==> src/rtl/alu_result_packer_pkg.sv <==
// alu_result_packer_pkg: word layout constants and the parity helper shared with
// the ALU-side parity checker.
package alu_result_packer_pkg;
    localparam int DATA_W = 15;
    localparam int WORD_W = 16;
    localparam int PARITY_BIT = 0;
    localparam logic [DATA_W-1:0] NEG_ZERO = 15'h7FFF;

    // Odd sense: set p so the 16-bit word carries an odd number of ones.
    function automatic logic calc_parity(input logic [DATA_W-1:0] data, input logic odd_sel);
        return (^data) ^ odd_sel;
    endfunction
endpackage

==> src/rtl/alu_result_packer_parity_gen.sv <==
// parity_gen: parity bit for one 15-bit ones'-complement data field.
module parity_gen
    import alu_result_packer_pkg::*;
(
    input  logic [DATA_W-1:0] data,
    input  logic              odd_sel,
    output logic              parity
);
    assign parity = calc_parity(data, odd_sel);
endmodule

==> src/rtl/alu_result_packer.sv <==
// alu_result_packer: buffers ALU results as parity-protected 16-bit memory words
// in a small FIFO with valid/ready handshakes on both sides.
module alu_result_packer
    import alu_result_packer_pkg::*;
#(
    parameter int DEPTH      = 4,
    parameter bit ODD_PARITY = 1
) (
    input  logic                       clk,
    input  logic                       reset,
    input  logic [DATA_W-1:0]          res_in,
    input  logic                       res_valid,
    output logic                       res_ready,
    output logic [WORD_W-1:0]          word_out,
    output logic                       word_valid,
    input  logic                       word_ready,
    output logic [$clog2(DEPTH):0]     count,
    output logic                       neg_zero_seen
);
    localparam int AW = $clog2(DEPTH);
    localparam int CW = AW + 1;

    if (DEPTH < 2 || DEPTH > 16 || (DEPTH & (DEPTH - 1)) != 0) begin : g_bad_depth
        $error("alu_result_packer: DEPTH must be a power of two in 2..16");
    end

    logic [WORD_W-1:0] mem_q [DEPTH];
    logic [AW-1:0]     wr_ptr_q, wr_ptr_d, rd_ptr_q, rd_ptr_d;
    logic [CW-1:0]     count_q, count_d;
    logic              neg_zero_seen_q, neg_zero_seen_d;
    logic              push, pop, parity;

    parity_gen u_parity_gen (
        .data    (res_in),
        .odd_sel (ODD_PARITY),
        .parity  (parity)
    );

    assign res_ready     = count_q != CW'(DEPTH);
    assign word_valid    = count_q != '0;
    assign word_out      = mem_q[rd_ptr_q];
    assign count         = count_q;
    assign neg_zero_seen = neg_zero_seen_q;
    assign push          = res_valid && res_ready;
    assign pop           = word_valid && word_ready;

    // Pointers are exactly AW bits wide, so wrap modulo DEPTH comes for free.
    always_comb begin
        wr_ptr_d        = push ? wr_ptr_q + AW'(1) : wr_ptr_q;
        rd_ptr_d        = pop ? rd_ptr_q + AW'(1) : rd_ptr_q;
        count_d         = count_q + CW'(push) - CW'(pop);
        neg_zero_seen_d = neg_zero_seen_q | (push && res_in == NEG_ZERO);
    end

    always_ff @(posedge clk) begin
        if (reset) begin
            wr_ptr_q        <= '0;
            rd_ptr_q        <= '0;
            count_q         <= '0;
            neg_zero_seen_q <= 1'b0;
        end else begin
            wr_ptr_q        <= wr_ptr_d;
            rd_ptr_q        <= rd_ptr_d;
            count_q         <= count_d;
            neg_zero_seen_q <= neg_zero_seen_d;
        end
    end

    // Storage holds no reset; reset only blocks the write through push.
    always_ff @(posedge clk) begin
        if (push && !reset)
            mem_q[wr_ptr_q] <= {res_in, parity};
    end
endmodule

==> config.mk <==
export PLATFORM = ihp-sg13g2
export DESIGN_NAME = alu_result_packer
export DESIGN_NICKNAME = d
export VERILOG_FILES = /design/src/rtl/alu_result_packer_pkg.sv /design/src/rtl/alu_result_packer_parity_gen.sv /design/src/rtl/alu_result_packer.sv
export SDC_FILE = /design/constraint.sdc
export NUM_CORES = 1
export LEC_CHECK = 0
export BUFFER_PORTS_ARGS = -buffer_cell sg13g2_buf_4
export CORE_ASPECT_RATIO = 1.4
export CORE_MARGIN = 22
export CORE_UTILIZATION = 45
export CTS_CLUSTER_DIAMETER = 120
export CTS_CLUSTER_SIZE = 8
export DETAILED_ROUTE_END_ITERATION = 10
export PLACE_DENSITY_LB_ADDON = 0.15
export RECOVER_POWER = 25
export SKIP_LAST_GASP = 1
export SLEW_MARGIN = 20
export SYNTH_ARGS = -nofsm -noshare
export SYNTH_HDL_FRONTEND = slang
export SYNTH_SLANG_ARGS = --single-unit
export TNS_END_PERCENT = 1
==> constraint.sdc <==
create_clock -name clk -period 1.9 [get_ports clk]
set_input_delay 0.285 -clock clk [delete_from_list [all_inputs] [get_ports clk]]
set_output_delay 0.285 -clock clk [all_outputs]
set_load 0.1 [all_outputs]
* After elaboration in Yosys (flattened, before gate mapping) *
Memory sizes are Yosys's and may differ from the RTL's. A register that Yosys moved wholly into a read port is not among the register bits.
Index checks and enable logic that the tools add are counted.

storage, ports and cells
  bits in registers = 8
  bits in writable memories = 64
  output and inout port bits = 22
  word-level logic and storage cells = 24
  memories kept = 1

operators by class
  add/sub/neg operators = 4
  eq/ne operators = 2
  mux-type cells = 4
  bitwise operators = 2
  reductions and logical operators = 7

memory list
  memory  depth  width  rd ports  clocked after memory_dff  wr ports  line                     text
  mem_q   4      16     1         1                         1         alu_result_packer.sv:27  logic [WORD_W-1:0] mem_q [DEPTH];

operators with widths
  kind                  count
  $eq 15x15->1 const B  1
  $reduce_xor 15->1     1
  $add 2x1->2 const B   2
  $logic_and 1x1->1     4
  $mux 2                2
  $add 3x1->3           1
  $ne 3x3->1 const B    1
  $reduce_bool 3->1     1
  $sub 3x1->3           1
  $mux 1                2
  $logic_not 1->1       1
  $not 1->1             1
  $or 1x1->1            1

* Longest topological paths before layout *
Gate-level depths: netlist of the first run.

  depth after elaboration = 5
  mapped depth = 6
  gate-level depth less buffers = 5

* By module *
From an unflattened synthesis of the first run, not the netlist that was laid out.

unflattened totals
  cell total of the unflattened synthesis = 230
  area total of the unflattened synthesis = 6294.1 µm²

modules (own cells, without submodules)
  module             instances  cells an instance  area each (µm²)  seq. area each (µm²)
  alu_result_packer  1          215                6076.4           3625.2
  parity_gen         1          15                 217.7            0.0

* Worst setup path before layout of the first run *
Ideal clock, no wire load.

  path kind = reg-to-reg
  start point = reg count_q[0] (netlist: count[0])
  end point = reg count_q[1] (netlist: count[1])
  setup time = 126 ps
  arrival time = 1431 ps
  data required time = 1774 ps
  setup slack = 343 ps
  cell stages (with the launch flop) = 6
  buffers on the path = 0
  period minus slack after synthesis = 1557 ps
  cell sequence = dfrbpq_1 -> or3_2 -> nand2_1 -> or3_2 -> a21o_1 -> a21oi_1

RTL lines
  what                    line                     text
  from (decl)             alu_result_packer.sv:29  logic [CW-1:0] count_q, count_d;
  from (signal assigned)  alu_result_packer.sv:64  count_q <= count_d;
  $reduce_bool 3->1       alu_result_packer.sv:40  assign word_valid = count_q != '0;
  via word_valid          alu_result_packer.sv:15  output logic word_valid,
  $logic_and 1x1->1       alu_result_packer.sv:45  assign pop = word_valid && word_ready;
  $sub 3x1->3             alu_result_packer.sv:51  count_d = count_q + CW'(push) - CW'(pop);

The timed path passes the listed nets, and every way through them passes these cells.
A chain may end at the register's enable or synchronous reset.

* Final worst setup path of the first run *
  start point = reg count_q[0] (netlist: count[0])
  end point = mem mem_q[0][5]

between the ends
  word-level cells in the longest chain between the ends = 5

RTL lines
  what                          line                     text
  $ne 3x3->1                    alu_result_packer.sv:39  assign res_ready = count_q != CW'(DEPTH);
  $logic_and 1x1->1             alu_result_packer.sv:44  assign push = res_valid && res_ready;
  $logic_and 1x1->1             alu_result_packer.sv:71  if (push && !reset)
  $mux 1                        alu_result_packer.sv:71
  $mux 1 (implied by the code)  alu_result_packer.sv:72  mem_q[wr_ptr_q] <= {res_in, parity};
  to (decl)                     alu_result_packer.sv:27

Every way passes these cells.

==> results of run 1 <==
[synthesized netlist by cell type (all sizes together)]
library cell	instances	area (sq um)
nand3	5	45.4
nand4	3	32.7
and3	1	12.7
buf	9	116
xnor2	15	218
nand2	5	43.5
a21oi	5	50.8
nor2	10	83.5
nor4	2	21.8
nand2b	1	9.07
nor2b	1	9.07
or3	2	29.0
a21o	1	12.7
xor2	5	72.6
inv	4	21.8
tiehi	1	7.26
and4	1	14.5
mux4	16	610
mux2	64	1180
dfrbpq	74	3630
[per-stage QoR]
| stage | area, sq um | hold WS (ns) | worst slack, ns |
|---|---|---|---|
| 3_3_place_gp | 7310 | 0.288 | 0.472 |
| 4_1_cts | 7730 | 0.0907 | 0.406 |
| 6_report | 7670 | 0.104 | 0.365 |
| 2_1_floorplan | 6750 | 0.299 | 0.343 |
| 3_5_place_dp | 7310 | 0.292 | 0.462 |
| 5_1_grt | 7670 | 0.0768 | 0.197 |
[sequential cells by signal (all words and copies together) (netlist names), named ones only]
| name | flops |
|---|---|
| count | 3 |
| mem_q | 64 |
| neg_zero_seen | 1 |
| rd_ptr_q | 2 |
| wr_ptr_q | 2 |
[cell type report]
type | count | area [sq um] | share of cell area
Sequential cell | 74 | 3630 | 0.472
Multi-Input combinational cell | 137 | 2430 | 0.317
Timing Repair Buffer | 53 | 635 | 0.0827
Tie cell | 74 | 537 | 0.0700
Clock buffer | 17 | 392 | 0.0511
Clock inverter | 6 | 32.7 | 0.00426
Inverter | 4 | 21.8 | 0.00284
[power breakdown]
group / internal, mW / total (mW) / switching (mW)
registers: 2.71 / 2.88 / 0.167
logic: 0.681 / 1.63 / 0.950
clock network: 0.643 / 1.06 / 0.413
[per-layer routing]
layer,vias up,part of all wire,global-route usage
Metal1,1101,-,-
Metal2,883,0.57,0.144
Metal3,10,0.42,0.0868
Metal4,0,0.012,0.000882
Metal5,-,0,0
[worst max-delay path, delay by kind of cell, from the launching register on]
kind,cells,cell delay [ns]
simple gates,3,0.50
flops,1,0.27
compound gates,1,0.26
buf+inv,1,0.23
mux,1,0.17
[path summary, 6_finish.rpt]
path	slack (ns)	end	depth (start not counted)	from
max reg2reg	0.36	mem_q[0][5]$_DFFE_PP_	6	count[0]$_SDFF_PP0_
min	0.10	wr_ptr_q[0]$_SDFFE_PP0P_	2	reset
min reg2reg	0.29	neg_zero_seen$_SDFF_PP0_	2	neg_zero_seen$_SDFF_PP0_
max	0.36	mem_q[0][5]$_DFFE_PP_	6	count[0]$_SDFF_PP0_
[cells by family after synthesis]
| family | Yosys count | synth area share |
|---|---|---|
| compound gates | 6 | 0.0102 |
| xor+xnor | 20 | 0.0467 |
| buf+inv | 13 | 0.0222 |
| flops | 74 | 0.583 |
| mux | 80 | 0.288 |
| other cells | 1 | 0.00117 |
| simple gates | 31 | 0.0484 |
==> summary by stage, run 1 <==
Power and ir drop
The total chip power is 5.56 mW. Summed over all cells, the static leakage comes to 410 nW. In this run the power density over the cells is 725 nW/um^2. The worst-case IR drop observed on VDD is 6.69 mV.

Timing
The clock period could shrink to 1.54 ns. Based on the critical path, the design can be clocked at up to 0.651 GHz. For the pin with the worst max-slew slack, the measured transition is about 0.43 ns. The setup violation total in the final timing report is 0. The final clock period utilization by the worst path is 0.808. The max-fanout violation count is 1.

Setup repair after global routing left no endpoint under its margin. Headroom to the max-slew limit came out at 0.828. The maximum clock skew at final layout is ~0.004 ns.

The final count of pins violating max slew is 0. The total count of hold-check failures in the final report is 0. Summed over all failing endpoints, the final setup total negative slack is 0 ns.

CTS
Clock-pin slew was measured on the worst setup and hold paths at 0.03 ns. The TritonCTS clock tree is done. The count of cells resized by post-cts repair is 0. The latest clock arrival within the worst-skew pair is 0.33 ns. The tree is rooted in a sg13g2_buf_4. The CTS buffer count is 17. The post-cts hold buffer count is 0. In this run the deepest clock path goes through 2 buffers. CTS built an H-tree with a depth of 4. The number of setup buffers added after CTS is 0. For this design, the sink count on the clock tree is 74.

Global route
The via count of the first global-routing pass is 2,258. The maximum number of pins on one net before global-route repair is 17. The wire length of the first global-routing pass is 15,600 um.

For this run the aggregate overflow at the end of global routing stands at 0. The total global-route track usage is 0.0564. The number of antenna violations at the first check in global routing is 0.

Critical path
The signal arrival time at the worst endpoint is 1.75 ns. The critical path goes through nor2_1 -> a21oi_1 -> and3_1 -> nand2_1 -> buf_1 -> mux2_1. The critical path in this run is classified as reg2reg.

The largest fanout on the critical path is 8. The kind of end point of the critical path is a register. STA classifies the critical path startpoint as a register. The slowest stage of the critical path belongs to the cell sg13g2_dfrbpq_1. For the worst setup path, the data required time is about 2.1 ns. The largest single stage delay on the critical path is 0.27 ns.

Routing
After the first detailed-routing iteration, the DRC count stood at a little under 70. Before antenna repair, the detailed router went through 4 iterations. The detailed-routed wire length on Metal4 is 116 um. The total Metal3 wirelength after detailed routing is roughly 4200 um. For this run, design rule violations remaining after detail routing come to 0.

The detail-routed net length per standard cell is 27.2 um. The count of nets left with antenna violations once routing finished came out at 0. The routed via count divided by cell count is approximately 5.5. For this block, wires on Metal2 add up to around 5700 um.

The routed design has 9940 um of wire. The via total after detailed routing is 1,994.

Synthesis
Counting flops and latches in the post-synthesis netlist gives 74. The synthesized netlist occupies a cell area of 6220 sq um. The unique cell type count in the Yosys netlist is 27. The cell count after synthesis is 225. The share of the Yosys chip area taken by registers is 0.583. A synthesized cell averages 27.6 sq um. The count of warnings emitted by yosys is 1.

Place
The instance count after placement with tap cells included is 342. The number of input and output port buffers inserted is 40. The wire-length estimate of the detail-placed layout is 7540 um.

The routability congestion estimate from global placement is 0.485.

Status
The flow ran to the end, but the final reports show violations. The final reports fail on fanout limit.

Finish
Fill cells in the final layout number 705. The fraction of layout instances using a drive strength above 1 is 0.189. The finished layout holds ~370 standard cells, fillers aside. In the layout the commonest cells are sg13g2_dfrbpq_1 (74), sg13g2_tiehi (74), sg13g2_mux2_1 (52). Measured on the finished design, the core utilization comes to 0.570. The repair_antennas step left the layout with diodes totalling 0. The number of nets in the layout is 380. The area overhead of the layout relative to synthesis is 23.4%.

Flow run
The count of max-cap constraint violations is 0.

Die
The die covers roughly 26,000 sq um. From bottom edge to top edge, the die measures 183 um. The floorplan step set the die width to 143 um. The floorplan has 36 rows.

The well-tap cell count is 0. Pin placement for this block handled 41 I/O pins. For this configuration, the core starts out at a cell density of 0.462. The area of the core region is ~13,000 sq um.

Worst hold path
The type of the tightest min-delay check is in2reg.
Power figures use the tool's default switching activity.
==> run 2: changes to the inputs <==
- clock period: 1.9 -> 1.3 ns (I/O delays scaled with it)
==> run 2 against run 1 <==
  * The flow still finishes with violations (fanout limit)
  * Count of clock-buffer cells in the layout grew 9
  * Combinational power grew 54%
  * Global-route usage grew 0.058 points
  * Register-to-register slack lost 0.27 ns
  * Die area is the same
  * Hold slack lost 0.038 ns
  * Total power grew 51%
  * Critical endpoint is now word_out[13]
  * Via count grew 2.0%
  * Critical path depth shrank 3
  * Sequential share of layout area shrank 1.6 points
==> summary by stage, run 2 (same netlist as run 1, synthesis figures left out) <==
Status
The run finished, with violations left. The checks that failed: fanout limit.

Global route
The via count of the first global-routing pass was 2,336. The number of antenna violations at the first check in global routing is 0. The wire length of the first global-routing pass is 16,000 um.

For this run the aggregate overflow at the end of global routing stands at 0. Entering global routing, the biggest net connects 17 pins. The total global-route track usage is 0.0570.

Die
The floorplan has 36 rows. The total die area is about 26,000 sq um. The number of top-level design ports is 41. The floorplan die width is 143 um.

The initial utilization of the core area, before any placement, comes to 0.462. In this run the standard cell core region covers 13,500 sq um. The die span in y is 183 um.

The well-tap cell count is 0.

Critical path
STA classifies the critical path startpoint as a register. The signal arrival time at the worst endpoint is roughly 1.1 ns. The setup path with the least slack is of type reg2out.

Among all stages on the critical path, the largest delay is contributed by sg13g2_mux4_1. The startpoint of the worst register-to-register path is count[1]$_SDFF_PP0_. The largest fanout on the critical path is 3.

The maximum cell stage delay along the critical path is 0.27 ns. The critical path goes through buf_1 -> mux4_1 -> buf_8. The data required time of the worst path is between 1 and 1.5 ns. The kind of end point of the critical path is a primary output.

Timing
Setup violations remaining at the end of the flow were counted as 0. The total count of hold-check failures in the final report is 0. The max-fanout violation count is 1. Hold timing on the final database bottoms out at a slack of ~0.066 ns. Static timing analysis puts the maximum clock frequency at 0.783 GHz.

The final count of pins violating max slew is 0. Setup repair after global routing could not meet its margin everywhere. The headroom to the max-slew limit is 0.829.

Of the available clock period, the critical path in the final layout requires 0.983. For the pin with the worst max-slew slack, the measured transition is 0.429 ns. The worst path in the final design needs a cycle of 1.28 ns, including I/O delays and setup. Between clock sinks in the finished design, the worst skew comes to 0.00699 ns.

Flow run
Max-cap violations in this run came to 0.

Power and ir drop
The completed layout was analyzed and its total power is approximately 8.4 mW. The switching power total is 2.28 mW. The sequential fraction of design power is 0.503. The power per cell area is 1050 nW/um^2. Of the total power, the clock network draws 0.196. The combinational share of power is 0.300.

The cell internal power dissipation is between 6 and 7 mW. Summed over all cells, the static leakage comes to 402 nW. The switching share of power is 0.272. IR analysis of the VDD net gives a maximum drop of 6.76 mV.

Finish
The fraction of layout instances using a drive strength above 1 is 0.230. More flip-flops sit in one register than any other, and that register is mem_q. The repair_antennas step left the layout with diodes totalling 0. The flip-flop count of the largest register, all copies and words added is 64. Across the whole layout, storage elements account for 3630 sq um. Relative to the synthesized area, the layout overhead comes to 28.1%.

The library cell used most frequently in the layout, excluding fill and tap cells, is sg13g2_tiehi. The finished layout holds around 380 standard cells, fillers aside. The layout filler cell count is 668. For this run, the post-layout net count is 384. In the layout the commonest cells are sg13g2_tiehi (74), sg13g2_dfrbpq_1 (71), sg13g2_mux2_1 (52). The area occupied by multi-input gates is 2440 sq um.

Routing
The total Metal3 wirelength after detailed routing is just over 4000 um. The iteration-0 DRC count of the detailed router is 63. For this run, design rule violations remaining after detail routing come to 0. Once detail routing completed, the nets flagged for antenna violations numbered 0.

The number of iterations in the first detailed-routing pass is 4. The length of routed wiring on Metal2 is 5640 um. The detailed-routed wire length on Metal4 is 299 um.

The detailed-route wire length is 10,100 um. After detailed routing, the average wire length per cell comes to between 20 and 30 um. The via total after detailed routing is 2,034.

Using the TritonRoute via totals, the vias-per-cell ratio works out to 5.38. After detailed routing, no signal wire sits above Metal4.

CTS
The number of buffers on the longest clock path is 2. Clock tree synthesis selected as its root buffer the cell sg13g2_buf_4. The CTS buffer count is 17. The H-tree was split into 4 levels. The latest clock arrival within the worst-skew pair is 0.34 ns. The register clock-pin slew on the reported worst setup and hold paths is 0.03 ns. The CTS sink count is 74. The TritonCTS clock tree is done.

Worst hold path
The path class of the tightest hold or removal check is in2reg. The worst hold path begins at res_in[1].

Place
The HPWL after detailed placement is 7630 um. The number of input and output port buffers inserted is 40. The instance count after placement with tap cells included is 344.

The congestion estimate from routability-driven global placement came to 0.490.
==> run 2: cell count changes in the layout (fill, tap and decap cells not counted), sizes merged <==
| cell | delta |
|---|---|
| buf | +12 |
| dlygate4sd3 | +1 |
==> run 2: metrics by stage <==
step | area [sq um] | setup TNS (ns) | utilization | setup slack [ns]
after global placement | 7390 | 0 | 0.549 | 0.179
after CTS | 7930 | -0.00162 | 0.590 | -0.00162
after global routing | 7960 | -0.243 | 0.592 | -0.0281
after floorplan | 6750 | -0.561 | - | -0.0270
after detailed placement | 7390 | 0 | 0.549 | 0.171
final | 7960 | 0 | 0.592 | 0.0220
==> run 2: final timing paths <==
kind                                                  to  slack (ns)  cells past startpoint
worst max-delay path                        word_out[13]        0.02                      3
worst min-delay path               mem_q[1][2]$_DFFE_PP_        0.07                      2
worst max register to register    mem_q[0][11]$_DFFE_PP_        0.09                      6
worst min register to register  neg_zero_seen$_SDFF_PP0_        0.29                      2
==> run 2: what timing repair did <==
action,in CTS,in global routing
hold buffers,1,0
endpoints found under the setup margin,15,15
setup buffers,0,1
hold endpoints to repair,1,0
gates resized for setup,6,4
==> run 2: worst max-delay path, delay by kind of cell, from the launching register on <==
kind,cells,cell delay [ns]
muxes,1,0.27
buffers and inverters,2,0.24
DFF,1,0.24
==> run 2: layer usage <==
| layer | vias to the layer above | GRT usage |
|---|---|---|
| Metal2 | 897 | 0.145 |
| Metal1 | 1113 | - |
| Metal3 | 24 | 0.0863 |
| Metal5 | - | 0 |
| Metal4 | 0 | 0.00353 |
==> run 2: final cells by class <==
class / instances / share of cell area
Clock inverter: 6 / 0.00410
Multi-Input combinational cell: 137 / 0.307
Clock buffer: 26 / 0.0574
Tie cell: 74 / 0.0674
Inverter: 4 / 0.00273
Sequential cell: 74 / 0.456
Timing Repair Buffer: 57 / 0.105
==> run 2: power groups by stage <==
stage	Sequential [mW]	Clock, mW	Combinational (mW)
2_1_floorplan	4.22	0	1.88
3_3_place_gp	4.24	0	2.43
3_5_place_dp	4.25	0	2.45
4_1_cts	4.22	1.69	2.49
5_1_grt	4.27	1.77	2.64
6_report	4.22	1.64	2.51
==> run 3: changes to the inputs <==
- CORE_MARGIN: 22 -> 25
- CORE_UTILIZATION: 45 -> 52
==> run 3 against run 2 <==
  * The run still ends with fanout limit unresolved
  * Global-route usage rose by 0.22 points
  * Via count fell by 0.29%
  * Flip-flop and latch count did not move
  * Final cell count fell by 0.53%
  * Fmax rose by 2.1%
  * Count of clock-buffer cells in the layout did not move
  * Worst setup slack improved by 0.027 ns
  * Non-clock buffer count fell by 2
  * Combinational power fell by 2%
  * Sequential share of layout area rose by 0.51 points
  * Wire length rose by 0.24%
==> summary by stage, run 3 (same netlist as run 1, synthesis figures left out) <==
Timing
The final clock period utilization by the worst path is 0.963. The headroom to the max-slew limit is 0.831. The clock arrives with 0.00300 ns of skew. The total count of hold-check failures in the final report is 0.

After layout, the minimum clock period comes to 1.25 ns. Setup repair after global routing could not meet its margin everywhere. The transition time of the tightest slew-check pin is 0.423 ns. Setup slack closes at about 0.05 ns. The setup violation total in the final timing report is 0.

The max-fanout violation count came to 1. The maximum frequency from static timing analysis is 0.799 GHz. The final count of pins violating max slew came to 0.

Place
The congestion estimate from routability-driven global placement came to 0.494. The post-placement setup slack is 0.127 ns. In this run the tool buffered the top-level ports with 40 buffer cells. The detailed-placement wirelength estimate is 7620 um.

Die
The area of the core region is between 10,000 and 15,000 sq um. The total die area is 25,500 sq um. The initial utilization of the core area, before any placement, comes to 0.544.

The floorplan row count is 33. The floorplan die width is 142 um. For this floorplan the total number of well-tap instances is 0.

The floorplan step set the die height to 179 um. just over 40 I/O pins were placed.

CTS
The CTS buffer count is 17. The clock tree synthesis step divided the H-tree into 4 levels. The CTS sink count is 74. The register clock-pin slew on the reported worst setup and hold paths is ~0.04 ns. The cell at the root of the clock tree is sg13g2_buf_4.

The number of buffers on the longest clock path is 2. Clock latency on the worst-skew pair, taken at its later pin, is 0.33 ns. The TritonCTS clock tree is done.

Routing
After detailed routing, the average wire length per cell comes to ~27 um. The iteration-0 DRC count of the detailed router is between 80 and 90. In the routed design, unresolved DRC markers number 0. The via total after detailed routing is 2,028. The detailed-route wire length is slightly above 10,000 um. The antenna violation net count after detailed routing is 0.

The first detailed-routing pass ran for 4 iterations. The routed via count divided by cell count is 5.39.

Critical path
The startpoint of the worst register-to-register path is count[0]$_SDFF_PP0_. The category of the most critical setup path is reg2out. The highest-delay cell along the critical path is sg13g2_mux4_1. The data required time of the worst path is between 1 and 1.5 ns. For this run, the slowest stage of the critical path takes 0.25 ns.

The type of origin of the critical path is a register. Together, buffers and inverters on the worst path number 2. The signal on the critical path passes through buf_8 -> mux4_1 -> buf_4. The largest fanout on the critical path is 8.

For the worst setup path, the data arrival time is approximately 1.1 ns. Grouping stages by cell kind, the critical path spends the most delay in buffers and inverters. The kind of end point of the critical path is a primary output.

Finish
The flip-flop count of the largest register, all copies and words added is 64. The library cell used most frequently in the layout, excluding fill and tap cells, is sg13g2_tiehi. In the final design database the tool counted around 380 nets. In the layout the commonest cells are sg13g2_tiehi (74), sg13g2_dfrbpq_1 (71), sg13g2_mux2_1 (52).

Of the cells placed in the final design, the portion with a size suffix greater than 1 is 0.231. Counting flops per register, the top entry is mem_q. The number of diodes added for antenna fixing is 0.

Relative to the synthesized area, the layout overhead comes to 26.6%. The layout filler cell count is about 500.

Flow run
Max-cap violations in this run came to 0.

Power and ir drop
The part of the total power dissipated in the clock network is 0.198. Summed over all cells, the static leakage comes to 278 nW. The cell internal power dissipation is 6.05 mW. Power spread over the standard cell area amounts to 1060 nW/um^2. Of the total power, combinational logic draws 0.296. The worst-case IR drop observed on VDD is 8.18 mV. Summed over all nets, the switching power comes to roughly 2.3 mW. Of the total power, the share spent switching nets is 0.274. The completed layout was analyzed and its total power is 8.32 mW.

The sequential fraction of design power is 0.506.

Global route
Entering global routing, the biggest net connects 17 pins. In the global route stage, overall resource usage came out at 0.0592. The via count of the first global-routing pass is roughly 2,300. The number of antenna violations at the first check in global routing is 0.

The first global-routing pass estimated 15,700 um of wire. The overflow left after global routing is 0.

Worst hold path
The worst hold path startpoint is res_valid. In this run the worst hold path is classified as in2reg.

Status
The flow ran to the end, but the final reports show violations. The final reports fail on fanout limit.
run 3: cell types whose count changed in the layout (fill, tap and decap cells not counted):
cell / previous run / this run
sg13g2_buf_1: 17 / 16
sg13g2_buf_16: 2 / 0
sg13g2_buf_4: 35 / 37
sg13g2_buf_8: 21 / 20
sg13g2_nor2_1: 8 / 7
sg13g2_nor2_2: 2 / 3
run 3: final timing paths:
path	slack, ns	cells after the start	to
worst max-delay path	0.05	3	word_out[9]
worst min-delay path	0.08	3	count[2]$_SDFF_PP0_
worst max register to register	0.10	6	mem_q[3][7]$_DFFE_PP_
worst min register to register	0.29	2	neg_zero_seen$_SDFF_PP0_
run 3: stage by stage:
| step | instance area (sq um) | instances | hold WS, ns | setup TNS (ns) | util |
|---|---|---|---|---|---|
| after floorplan | 6750 | 298 | 0.299 | -0.561 | - |
| after global placement | 7350 | 343 | 0.280 | 0 | 0.643 |
| after detailed placement | 7350 | 343 | 0.282 | 0 | 0.643 |
| after CTS | 7880 | 376 | 0.0627 | -0.320 | 0.689 |
| after global routing | 7870 | 376 | 0.0470 | -0.0271 | 0.689 |
| final | 7870 | 376 | 0.0754 | 0 | 0.689 |
run 3: metal layers:
layer | wire length [um] | global-route usage | share of wire
Metal2 | 5920 | 0.158 | 0.59
Metal3 | 4080 | 0.0861 | 0.40
Metal4 | 114 | 0.00184 | 0.011
Metal5 | 0 | 0 | 0
run 3: power groups by stage:
stage	Sequential [mW]	Combinational [mW]	Clock, mW
floorplan	4.22	1.88	0
detailed placement	4.24	2.45	0
finish	4.21	2.47	1.65
CTS	4.22	2.48	1.69
global placement	4.22	2.43	0
global route	4.27	2.60	1.79
run 3: timing repair:
action                                  in CTS  in global routing
resized for setup                            3                  5
endpoints found under the setup margin      16                 16
hold buffers                                 1                  0
hold endpoints to repair                     1                  0
setup buffers                                0                  0
run 3: final cells by class:
| cell class | instances | area, sq um | area share |
|---|---|---|---|
| clock buffer | 26 | 457 | 0.0581 |
| clock inverter | 6 | 32.7 | 0.00415 |
| inverter | 4 | 21.8 | 0.00276 |
| multi-input combinational | 137 | 2450 | 0.311 |
| sequential | 74 | 3630 | 0.461 |
| tie | 74 | 537 | 0.0682 |
| timing repair buffer | 55 | 748 | 0.0949 |
run 3: worst register-to-register path, stage delays in order, from the launching register on:
cell	delay, ns
sg13g2_dfrbpq_1	0.26
sg13g2_nor2_2	0.07
sg13g2_a21oi_2	0.10
sg13g2_nand3_1	0.14
sg13g2_nor2_2	0.09
sg13g2_buf_1	0.22
sg13g2_mux2_1	0.21
